File: config.mk
export PLATFORM = ihp-sg13g2
export DESIGN_NAME = program_loader
export DESIGN_NICKNAME = d
export VERILOG_FILES = /design/src/rtl/program_loader.sv
export SDC_FILE = /design/constraint.sdc
export NUM_CORES = 1
export LEC_CHECK = 0
export BUFFER_PORTS_ARGS = -buffer_cell sg13g2_buf_2
export CAP_MARGIN = 20
export CORE_MARGIN = 35
export CORE_UTILIZATION = 49
export CTS_BUF_LIST = sg13g2_buf_4 sg13g2_buf_8
export DETAILED_ROUTE_END_ITERATION = 10
export PLACE_DENSITY = 0.75
export SYNTH_ARGS = -nofsm -noshare
export SYNTH_HDL_FRONTEND = slang
export SYNTH_SLANG_ARGS = --single-unit
File: constraint.sdc
create_clock -name clk -period 1.6 [get_ports clk]
set_clock_uncertainty 0.15 [all_clocks]
set_input_delay 0.32 -clock clk [delete_from_list [all_inputs] [get_ports clk]]
set_output_delay 0.32 -clock clk [all_outputs]
set_load 0.02 [all_outputs]
File: src/rtl/program_loader.sv
// Streams a program into core program memory, holds the core in reset while loading, then
// releases and supervises it. Define LOADER_WATCHDOG_EN to add the RUN-phase watchdog.
module program_loader #(
  parameter int ADDR       = 8,
  parameter int CODE       = 4,
  parameter int WORD       = ADDR + CODE,
  parameter int WDT_CYCLES = 1024
) (
  input  logic            clk,
  input  logic            rst,
  input  logic            load_start,
  input  logic [ADDR-1:0] load_len,
  input  logic            run_start,
  input  logic            abort,
  input  logic            in_valid,
  output logic            in_ready,
  input  logic [WORD-1:0] in_data,
  output logic            rom_we,
  output logic [ADDR-1:0] rom_addr,
  output logic [WORD-1:0] rom_data,
  output logic            core_rst,
  input  logic            flag_f,
  output logic            busy,
  output logic            done,
  output logic            timeout
);

  typedef enum logic [2:0] {
    S_IDLE    = 3'd0,
    S_LOAD    = 3'd1,
    S_WRITE   = 3'd2,
    S_RELEASE = 3'd3,
    S_RUN     = 3'd4,
    S_HALT    = 3'd5
  } state_t;

  state_t          state_r;
  state_t          state_next_s;
  logic [ADDR-1:0] len_r;
  logic [ADDR-1:0] rom_addr_r;
  logic [WORD-1:0] rom_data_r;
  logic            rel_r;
  logic            in_ready_r;
  logic            rom_we_r;
  logic            core_rst_r;
  logic            busy_r;
  logic            done_r;
  logic            last_word_s;
  logic            start_load_s;
  logic            wdt_hit_s;

  // The write address doubles as the word counter; len-1 wraps so len=0 means 2^ADDR words.
  assign last_word_s  = (rom_addr_r == (len_r - ADDR'(1)));
  assign start_load_s = ((state_r == S_IDLE) || (state_r == S_HALT)) && (state_next_s == S_LOAD);

  // Next-state decode; abort overrides every other event.
  always_comb begin
    state_next_s = state_r;
    if (abort) begin
      state_next_s = S_IDLE;
    end else begin
      case (state_r)
        S_IDLE:    state_next_s = load_start ? S_LOAD : S_IDLE;
        S_LOAD:    state_next_s = in_valid ? S_WRITE : S_LOAD;
        S_WRITE:   state_next_s = last_word_s ? S_RELEASE : S_LOAD;
        S_RELEASE: state_next_s = rel_r ? S_RUN : S_RELEASE;
        S_RUN:     state_next_s = (flag_f || wdt_hit_s) ? S_HALT : S_RUN;
        S_HALT:    state_next_s = load_start ? S_LOAD : (run_start ? S_RELEASE : S_HALT);
        default:   state_next_s = S_IDLE;
      endcase
    end
  end

  // State register and outputs registered from the next state so they match the state they describe.
  always_ff @(posedge clk) begin
    if (!rst) begin
      state_r    <= S_IDLE;
      rel_r      <= 1'b0;
      in_ready_r <= 1'b0;
      rom_we_r   <= 1'b0;
      core_rst_r <= 1'b1;
      busy_r     <= 1'b0;
      done_r     <= 1'b0;
    end else begin
      state_r    <= state_next_s;
      rel_r      <= (state_r == S_RELEASE) && (state_next_s == S_RELEASE);
      in_ready_r <= (state_next_s == S_LOAD);
      rom_we_r   <= (state_next_s == S_WRITE);
      core_rst_r <= (state_next_s != S_RUN);
      busy_r     <= (state_next_s == S_LOAD) || (state_next_s == S_WRITE) ||
                    (state_next_s == S_RELEASE) || (state_next_s == S_RUN);
      done_r     <= (state_next_s == S_HALT);
    end
  end

  // Load datapath: length latch, address/counter, and captured program word.
  always_ff @(posedge clk) begin
    if (!rst) begin
      len_r      <= {ADDR{1'b0}};
      rom_addr_r <= {ADDR{1'b0}};
      rom_data_r <= {WORD{1'b0}};
    end else begin
      if (start_load_s) begin
        len_r      <= load_len;
        rom_addr_r <= {ADDR{1'b0}};
      end else if ((state_r == S_WRITE) && (state_next_s == S_LOAD)) begin
        len_r      <= len_r;
        rom_addr_r <= rom_addr_r + ADDR'(1);
      end else begin
        len_r      <= len_r;
        rom_addr_r <= rom_addr_r;
      end
      if ((state_r == S_LOAD) && (state_next_s == S_WRITE)) begin
        rom_data_r <= in_data;
      end else begin
        rom_data_r <= rom_data_r;
      end
    end
  end

`ifdef LOADER_WATCHDOG_EN
  localparam int WDT_W = $clog2(WDT_CYCLES + 1);
  localparam logic [WDT_W-1:0] WDT_LAST = WDT_W'(WDT_CYCLES - 1);

  logic [WDT_W-1:0] wdt_r;
  logic             timeout_r;

  assign wdt_hit_s = (wdt_r == WDT_LAST);
  assign timeout   = timeout_r;

  // RUN cycle counter; sits at zero outside RUN so it is clear on every RUN entry.
  always_ff @(posedge clk) begin
    if (!rst) begin
      wdt_r <= {WDT_W{1'b0}};
    end else if (state_r == S_RUN) begin
      wdt_r <= wdt_r + WDT_W'(1);
    end else begin
      wdt_r <= {WDT_W{1'b0}};
    end
  end

  // Timeout flag: a simultaneous flag_f counts as a normal halt.
  always_ff @(posedge clk) begin
    if (!rst) begin
      timeout_r <= 1'b0;
    end else if (abort) begin
      timeout_r <= 1'b0;
    end else if ((state_r == S_RUN) && (state_next_s == S_HALT)) begin
      timeout_r <= wdt_hit_s && !flag_f;
    end else if ((state_next_s == S_LOAD) || (state_next_s == S_RELEASE)) begin
      timeout_r <= 1'b0;
    end else begin
      timeout_r <= timeout_r;
    end
  end
`else
  assign wdt_hit_s = 1'b0;
  assign timeout   = 1'b0;
`endif

  assign in_ready = in_ready_r;
  assign rom_we   = rom_we_r;
  assign rom_addr = rom_addr_r;
  assign rom_data = rom_data_r;
  assign core_rst = core_rst_r;
  assign busy     = busy_r;
  assign done     = done_r;

endmodule

==> results of run 1 <==
cell families after synthesis:
logic type | count (synthesis) | synth area share [%]
multiplexers | 2 | 1.03
AO/OA/AOI/OAI | 53 | 14.0
flip-flops | 37 | 51.2
buffers and inverters | 16 | 3.69
other | 2 | 0.410
AND/OR/NAND/NOR | 96 | 24.7
XOR/XNOR | 12 | 4.92
registers in the layout, indices dropped and copies added, names as in the netlist:
register	count
busy	1
core_rst	1
done	1
in_ready	1
len_r	8
rel_r	1
rom_addr	8
rom_data	12
rom_we	1
state_r	3
metrics by stage:
step / power (W) / instances / utilization, % / setup TNS, ps
6_report: 0.00182 / 337 / 68.2 / 0
5_1_grt: 0.00189 / 337 / 68.2 / -160
4_1_cts: 0.00183 / 333 / 67.2 / 0
3_5_place_dp: 0.00141 / 318 / 64.6 / 0
3_3_place_gp: 0.00141 / 318 / 64.6 / 0
2_1_floorplan: 0.00137 / 254 / - / 0
how the worst min path moves through the flow:
stage,start,endpoint,depth (start not counted)
2_1_floorplan,rel_r,rel_r,1
3_3_place_gp,rel_r,rel_r,1
3_5_place_dp,rel_r,rel_r,1
4_1_cts,in_data[0],rom_data[0],3
5_1_grt,in_data[3],rom_data[3],3
6_report,in_data[10],rom_data[10],3
routing by layer:
layer | share of wire (%) | routed length (um)
Metal5 | 0 | 0
Metal3 | 43 | 3280
Metal4 | 1.3 | 102
Metal2 | 55 | 4190
placed cells by master (no fill, tap or decap), types with 2 or more instances in the layout:
| cell type | n |
|---|---|
| buf_1 | 24 |
| a21o_1 | 2 |
| nor2_1 | 13 |
| and3_1 | 4 |
| a21oi_1 | 30 |
| tiehi | 37 |
| nor3_2 | 2 |
| inv_1 | 9 |
| and2_1 | 2 |
| nand3b_1 | 2 |
| buf_4 | 9 |
| xnor2_1 | 6 |
| nor4_1 | 4 |
| dfrbpq_2 | 2 |
| buf_2 | 57 |
| a22oi_1 | 2 |
| o21ai_1 | 17 |
| xor2_1 | 6 |
| nand2b_1 | 17 |
| nor4_2 | 2 |
| nor2b_1 | 4 |
| nor3_1 | 4 |
| nand2_1 | 29 |
| or3_1 | 3 |
| mux2_1 | 2 |
| nand3_1 | 2 |
| dfrbpq_1 | 35 |
what timing repair did:
action	CTS	global route
setup endpoints to repair	1	16
pin swaps	1	14
resized for setup	1	11
setup buffers	3	4
power groups by stage:
| stage | Combinational (W) | Sequential (W) | Clock (W) |
|---|---|---|---|
| 3_3_place_gp | 0.000124 | 0.00129 | 0 |
| 4_1_cts | 0.000126 | 0.00127 | 0.000435 |
| 6_report | 0.000132 | 0.00127 | 0.000416 |
| 3_5_place_dp | 0.000125 | 0.00129 | 0 |
| 2_1_floorplan | 0.0000782 | 0.00129 | 0 |
| 5_1_grt | 0.000146 | 0.00127 | 0.000470 |
worst min-delay path, delay by kind of cell:
kind | cells | cell delay (ps)
AOI/OAI and AO/OA | 1 | 50
buffers and inverters | 1 | 60
and+or+nand+nor | 1 | 30
cell type report:
class,instances,area share [%]
clock buffers,9,2.86
repair buffers,81,15.1
clock inverters,3,0.357
multi-input cells,163,35.2
inverters,6,0.714
tie cells,38,6.03
flip-flops and latches,37,39.7
==> metrics.cfg, run 1 <==
[setup_path]
cp.depth=7
cpLargestDelayFamily=simple AND/OR/NAND/NOR gates
crit_required_ps=1530
reg2reg_to=rom_addr[2]
crit_buf_inv=0
path_class=flop to flop
worstSetupStartpoint=rom_addr[2]
max_stage_delay_ps=240
reg2reg_depth=7
critPathCapture=rom_addr[2]
crit_slowest_cell=or4_1
critPathCaptureType=flop
critPathLaunchType=flop
r2r_slack_ps=50
crit_arrival_ps=1480
path_cells=xor2_1 -> mux2_1 -> a22oi_1 -> or4_1 -> or2_2 -> and3_1 -> nor4_2
r2r_start=rom_addr[2]
critPathMaxFanout=6

[place]
port_buffers=51
dpl.hpwl_um=6260
place_area_um2=4330
gp_congestion=0.499
place_ws_ps=4.50

[timing]
drv_fanout=0
tightest_slew_ps=270
grt_setup_unrepaired=true
setup_ws_ps=51.5
finalCritPeriodShare_pct=96.8
final-hold-violation-count=0
setup_viol=0
holdWs_ps=118
clock.fmax_mhz=646
max_slew_margin_pct=89.2
finalMaxSlewViolations=0
finalCriticalPeriod_ps=1550

[logic_synthesis]
synth.distinct_cells=33
yosys_most_used_dff=dfrbpq_1
netlist_area_um2=3540
synth_most_common_cell=dfrbpq_1
yosysSeqAreaShare_pct=51.2
yosys-top-cells-area=dfrbpq_1, a21oi_1, nand2_1
ys_ff_latch=37
ys_warn_count=1
synth_top_area_share_pct=51.2
synth_top_cell_by_area=dfrbpq_1
netlist_instances=218
synth_common_cells=dfrbpq_1, a21oi_1, nand2_1
syn_area_per_cell_um2=16.2

[pwr]
p_comb_share_pct=7.3
p_leak_nw=153
p_seq_share_pct=69.9
p_per_area_nw_per_um2=398
p_clk_share_pct=22.8
swShare_pct=15.7
peakVddDrop_v=0.00583
p_switching_w=0.000286
power.internal_w=0.00153

[routing]
ant_nets=0
vias_per_cell=5.08
route.detailed.drc=0
drt_wl_total_um=7570
first_iter_violations=97
dr.pass1.iters=4
via_count=1712
wl_per_cell_um=22.5

[clocking]
root_buffer=buf_4
cts.sinks=37
numCtsBuffers=9
cts.path.max_buffers=2
tritoncts=built
holdBufCountCts=0
clock_latency_ps=220
clk_pin_slew_worst_paths_ps=40
htree_levels=3

[floorplan]
rows=21
core_area_um2=6710
die_x_um=155
initial_core_util_pct=52.8
die_area_um2=24000
die_height_um=155
tap_cells=0
ios=53

[grt]
grt.metal4_usage_pct=0
grt_antenna_before_repair=0
grt.metal2_usage_pct=10.6
track_usage_pct=4.26
grt_pass1_vias=1784
grt.busiest_layer=Metal2
use_metal3_pct=6.84
gr-total-overflow=0
grt_pass1_wl_um=11400
grt_start_max_net_pins=9

[final_layout]
fill_cells=348
syn_to_final_growth_pct=29.2
drive_gt1_share_pct=23.4
regArea_um2=1820
fin_nets=363
multi_input_area_um2=1610
antenna_cells=0
fin_area_um2=4570

[run_status]
status=finished clean

[run]
maxCapViolCount=0

[min_path]
hold_class=input port to flop

(Power assumes the default switching activity.)
==> run 2, diff against run 1 <==
- SETUP_SLACK_MARGIN: unset -> 0.1
==> run 2 against run 1 <==
Non-clock buffer count up 7; via count increased by 1.5%; global-route usage shrank 0.13 points.
==> metrics.cfg, run 2 (synthesis results as in run 1) <==
[routing]
ant_nets=0  ; unchanged
drt_wl_total_um=7560  ; -0.18%
route.detailed.drc=0  ; unchanged
first_iter_violations=78  ; -20%
wl_per_cell_um=22.0  ; -2.2%
dr.pass1.iters=4  ; unchanged
via_count=1737  ; +1.5%
vias_per_cell=5.05  ; -0.60%

[setup_path]
crit_slowest_cell=nor4_2
crit_buf_inv=1  ; +1
cp.depth=8  ; +1
path_cells=nor4_2 -> xnor2_1 -> nand2_1 -> or4_1 -> buf_1 -> o21ai_1 -> nand2b_1 -> nor4_2
crit_top_cell=nor4_2
path_class=flop to flop
critPathMaxFanout=3  ; -3
cpLargestDelayFamily=simple AND/OR/NAND/NOR gates
reg2reg_depth=8  ; +1
critPathLaunchType=flop
crit_required_ps=1530  ; about the same
crit_arrival_ps=1530  ; +50 ps
critPathCaptureType=flop
max_stage_delay_ps=240  ; about the same

[pwr]
p_leak_nw=149  ; -2.8%
p_per_area_nw_per_um2=392  ; -1.6%
peakVddDrop_v=0.00314  ; -46%

[clocking]
cts.path.max_buffers=2  ; unchanged
numCtsBuffers=9  ; unchanged
clk_pin_slew_worst_paths_ps=40  ; about the same
root_buffer=buf_4
htree_levels=3  ; unchanged
clock_latency_ps=220  ; about the same
tritoncts=built
cts.sinks=37  ; unchanged

[final_layout]
final_common_cell=buf_2
drive_gt1_share_pct=24.1  ; +0.69 points
fin_cells=344  ; +2.1%
multi_input_area_um2=1640  ; +1.7%
fin_util_pct=69.5  ; +1.3 points
mostFrequentLayoutCells=buf_2, tiehi, dfrbpq_1, buf_1
regArea_um2=1820  ; +0.20%
fill_cells=335  ; -3.7%
fin_nets=370  ; +1.9%
antenna_cells=0  ; unchanged
syn_to_final_growth_pct=31.6
largest_reg_flops=12  ; unchanged

[place]
dp_cells=316  ; -0.63%
gp_congestion=0.530  ; +6.1%
dpl.hpwl_um=6040  ; -3.5%
port_buffers=51  ; unchanged

[run_status]
status=finished clean

[grt]
grt.busiest_layer=Metal2
use_metal3_pct=7.30  ; +0.45 points
grt_pass1_vias=1739  ; -2.5%
track_usage_pct=4.13  ; -0.13 points
grt_pass1_wl_um=10900  ; -4.0%
grt_antenna_before_repair=0  ; unchanged
grt.metal4_usage_pct=0  ; unchanged
grt.metal2_usage_pct=9.41  ; -1.2 points
gr-total-overflow=0  ; unchanged
grt_start_max_net_pins=9  ; unchanged

[timing]
finalCritPeriodShare_pct=99.7  ; +3.0 points
grt_setup_unrepaired=true
drv_fanout=0  ; unchanged
clock.fmax_mhz=627  ; -3.0%
tightest_slew_ps=230  ; -39.8 ps
final-hold-violation-count=0  ; unchanged
finalCriticalPeriod_ps=1600  ; +47.4 ps
max_slew_margin_pct=90.8  ; +1.6 points
setup_viol=0  ; unchanged
finalMaxSlewViolations=0  ; unchanged

[floorplan]
core_area_um2=6710  ; unchanged
initial_core_util_pct=52.8  ; unchanged
die_x_um=155  ; unchanged
ios=53  ; unchanged
die_height_um=155  ; unchanged
die_area_um2=24000  ; unchanged
rows=21  ; unchanged
tap_cells=0  ; unchanged

[min_path]
hold_depth=3  ; unchanged
hold_class=input port to flop

[run]
maxCapViolCount=0  ; unchanged

run 2: cell count changes in the layout (fill, tap and decap cells not counted), sizes merged:
cell  previous run  this run
buf             90        97
run 2: metrics by stage:
stage | cell area [um^2] | setup TNS [ps] | total power, W | setup slack (ps) | hold WS, ps
after floorplan | 3810 | 0 | 0.00137 | 82.3 | 113
after global placement | 4330 | 0 | 0.00141 | 45.9 | 135
after detailed placement | 4330 | 0 | 0.00141 | 3.80 | 143
after CTS | 4550 | 0 | 0.00183 | 51.2 | 109
after global routing | 4660 | -650 | 0.00189 | -95.3 | 100
final | 4660 | 0 | 0.00183 | 4.11 | 121
run 2: where the power goes:
group | internal (W) | switching (W) | total, W
Clock | 0.000211 | 0.000201 | 0.000412
Sequential | 0.00127 | 0.00000777 | 0.00127
Combinational | 0.0000612 | 0.0000785 | 0.000140
Total | 0.00154 | 0.000287 | 0.00183
run 2: routing by layer:
| layer | part of all wire [%] | wire, um | vias to the layer above |
|---|---|---|---|
| Metal5 | 0 | 0 | - |
| Metal4 | 1.3 | 97 | 0 |
| Metal3 | 47 | 3570 | 18 |
| Metal2 | 51 | 3890 | 736 |
| Metal1 | - | - | 983 |
run 2: layout make-up:
| type | instances | share of cell area, % |
|---|---|---|
| tie | 38 | 5.92 |
| multi-input combinational | 163 | 35.2 |
| clock inverter | 3 | 0.350 |
| clock buffer | 9 | 2.80 |
| sequential | 37 | 39.1 |
| timing repair buffer | 88 | 16.0 |
| inverter | 6 | 0.701 |
run 2: worst paths after layout:
check | from | to | slack (ps)
setup / recovery | len_r[2] | rom_addr[3] | 4
hold / removal | load_len[0] | len_r[0] | 120
hold reg to reg | rel_r | rel_r | 150
setup reg to reg | len_r[2] | rom_addr[3] | 4
run 2: worst reg2reg max path, stage delays in order (launching register included):
cell and delay [ps]:
dfrbpq_2 200, nor4_2 240, xnor2_1 150, nand2_1 80, or4_1 220, buf_1 90
o21ai_1 150, nand2b_1 100, nor4_2 90
run 2: what timing repair did:
action | CTS | global route
endpoints found under the hold margin | 0 | 0
setup endpoints to repair | 11 | 24
pin swaps | 6 | 11
setup buffers | 8 | 8
hold buffers | 0 | 0
resized for setup | 4 | 10
==> run 3, diff against run 2 <==
- CTS_BUF_LIST: sg13g2_buf_4 sg13g2_buf_8 -> sg13g2_buf_16
==> run 3 against run 2 <==
The run now ends with setup timing unresolved; non-clock buffer count is 3 lower; worst hold slack better by 30 ps; combinational power hardly changed; register-to-register slack worse by 30 ps; clock power grew to 2.7 times the previous value; sequential share of layout area is 2.1 points lower; power is 39% higher; flip-flop and latch count stayed put; final area is 5.7% higher; routed wire length is 3.6% higher; cell count is 0.87% lower; sequential power hardly changed; critical path type unchanged; largest power group unchanged.
==> metrics.cfg, run 3 (synthesis results as in run 1) <==
[setup_path]
critPathCaptureType=flop
path_class=flop to flop
crit_required_ps=1490  ; -40 ps
r2r_slack_ps=-30  ; -30 ps
crit_slowest_cell=nor4_2
path_cells=nor4_2 -> nand2b_1 -> xnor2_1 -> or4_1 -> or2_2 -> buf_1 -> a21oi_1 -> a21o_1
critPathLaunchType=flop
max_stage_delay_ps=240  ; about the same
critPathMaxFanout=6  ; +3
crit_arrival_ps=1520  ; about the same

[final_layout]
syn_to_final_growth_pct=39.1
fin_cells=341  ; -0.87%
multi_input_area_um2=1640  ; unchanged
largest_reg_flops=12  ; unchanged
final_common_cell=buf_2
drive_gt1_share_pct=24.9  ; +0.80 points
fin_util_pct=73.4  ; +4.0 points
regArea_um2=1820  ; unchanged
fill_cells=314  ; -6.3%
antenna_cells=0  ; unchanged
fin_nets=367  ; -0.81%
mostFrequentLayoutCells=buf_2, tiehi, dfrbpq_1, a21oi_1, nand2_1

[run_status]
violations=setup timing
status=complete, but fails checks

[timing]
grt_setup_unrepaired=true
drv_fanout=0  ; unchanged
max_slew_margin_pct=90.7  ; -0.12 points
setup_ws_ps=-26.2  ; -30.3 ps
finalCritPeriodShare_pct=102  ; +1.9 points
clock.fmax_mhz=615  ; -1.9%
tightest_slew_ps=233  ; +3.10 ps
finalCriticalPeriod_ps=1630  ; +30.3 ps
setup_viol=1  ; +1
holdWs_ps=151  ; +29.5 ps
finalMaxSlewViolations=0  ; unchanged
final-hold-violation-count=0  ; unchanged

[clocking]
tritoncts=built
htree_levels=3  ; unchanged
root_buffer=buf_16
clk_pin_slew_worst_paths_ps=20  ; -20 ps
numCtsBuffers=9  ; unchanged
clock_latency_ps=160  ; -60 ps
cts.sinks=37  ; unchanged
cts.path.max_buffers=2  ; unchanged

[place]
port_buffers=51  ; unchanged
gp_congestion=0.530  ; unchanged
dp_cells=316  ; unchanged
dpl.hpwl_um=6040  ; unchanged

[routing]
wl_metal2_um=4010  ; +3.2%
first_iter_violations=67  ; -14%
ant_nets=0  ; unchanged
via_count=1775  ; +2.2%
drt_wl_total_um=7830  ; +3.6%
route.detailed.drc=0  ; unchanged
dr.pass1.iters=4  ; unchanged
metal3_length_um=3680  ; +2.9%
wl_per_cell_um=23.0  ; +4.5%
dr_wl_metal4_um=142  ; +46%
vias_per_cell=5.21  ; +3.1%

[grt]
gr-total-overflow=0  ; unchanged
grt.busiest_layer=Metal2
grt_antenna_before_repair=0  ; unchanged
use_metal3_pct=7.32  ; +0.029 points
grt_start_max_net_pins=9  ; unchanged
grt.metal4_usage_pct=0  ; unchanged
grt_pass1_vias=1741  ; +0.12%
track_usage_pct=4.25  ; +0.12 points
grt_pass1_wl_um=11100  ; +1.7%
grt.metal2_usage_pct=9.91  ; +0.50 points

[floorplan]
tap_cells=0  ; unchanged
ios=53  ; unchanged
rows=21  ; unchanged
die_height_um=155  ; unchanged
initial_core_util_pct=52.8  ; unchanged
die_x_um=155  ; unchanged
die_area_um2=24000  ; unchanged
core_area_um2=6710  ; unchanged

[pwr]
power.total_w=0.00254  ; +39%
power.internal_w=0.00215  ; +40%
p_per_area_nw_per_um2=516  ; +32%
p_seq_share_pct=50.3  ; -19 points
p_leak_nw=142  ; -4.8%
p_switching_w=0.000389  ; +36%
peakVddDrop_v=0.00653  ; +110%
swShare_pct=15.3  ; -0.40 points
p_clk_share_pct=44.2  ; +22 points
p_comb_share_pct=5.5  ; -2.2 points

[run]
maxCapViolCount=0  ; unchanged

[min_path]
hold_class=flop to flop

-- run 3: cell count changes in the layout (fill, tap and decap cells not counted) --
| cell | before | now |
|---|---|---|
| buf_1 | 32 | 27 |
| buf_16 | 0 | 9 |
| buf_4 | 10 | 2 |
| buf_2 | 55 | 56 |
-- run 3: per-stage QoR --
step	instance area, um^2	worst slack [ps]	setup TNS (ps)
2_1_floorplan	3810	82.3	0
4_1_cts	4830	70.6	0
3_3_place_gp	4330	45.9	0
3_5_place_dp	4330	3.80	0
6_report	4920	-26.2	-26.2
5_1_grt	4920	-94.7	-530
-- run 3: area by class of cell --
cell class / instances / area share (%)
Sequential cell: 37 / 37.0
Inverter: 6 / 0.663
Clock inverter: 3 / 0.332
Tie cell: 38 / 5.60
Timing Repair Buffer: 85 / 14.9
Multi-Input combinational cell: 163 / 33.3
Clock buffer: 9 / 8.29
-- run 3: per-layer routing --
metal,vias up,share of wire (%)
Metal1,976,-
Metal2,780,51
Metal3,19,47
Metal4,0,1.8
Metal5,-,0
-- run 3: repair_timing --
item / 4_1_cts / 5_1_grt
cloned: 0 / 0
setup endpoints to repair: 11 / 24
resized for setup: 4 / 13
setup buffers: 8 / 5
pin swaps: 5 / 12
hold buffers: 0 / 0
-- run 3: final timing paths --
path            endpoint  cells after the start         from
min          rom_data[1]                      2  rom_data[1]
min reg2reg  rom_data[1]                      2  rom_data[1]
max          rom_addr[1]                      8     len_r[2]
max reg2reg  rom_addr[1]                      8     len_r[2]
-- run 3: power by group through the flow --
stage                     clock (W)  sequential, W  combinational (W)
after floorplan                   0        0.00129          0.0000785
after global placement            0        0.00129           0.000122
after detailed placement          0        0.00129           0.000125
after CTS                   0.00114        0.00128           0.000128
after global routing        0.00118        0.00128           0.000153
final                       0.00112        0.00128           0.000140
-- run 3: critical path, delay by kind of cell (launching register included) --
| family | cells | cell delay (ps) |
|---|---|---|
| AND/OR/NAND/NOR | 4 | 760 |
| AO/OA/AOI/OAI | 2 | 210 |
| flip-flops | 1 | 190 |
| XOR/XNOR | 1 | 110 |
| buffers and inverters | 1 | 90 |
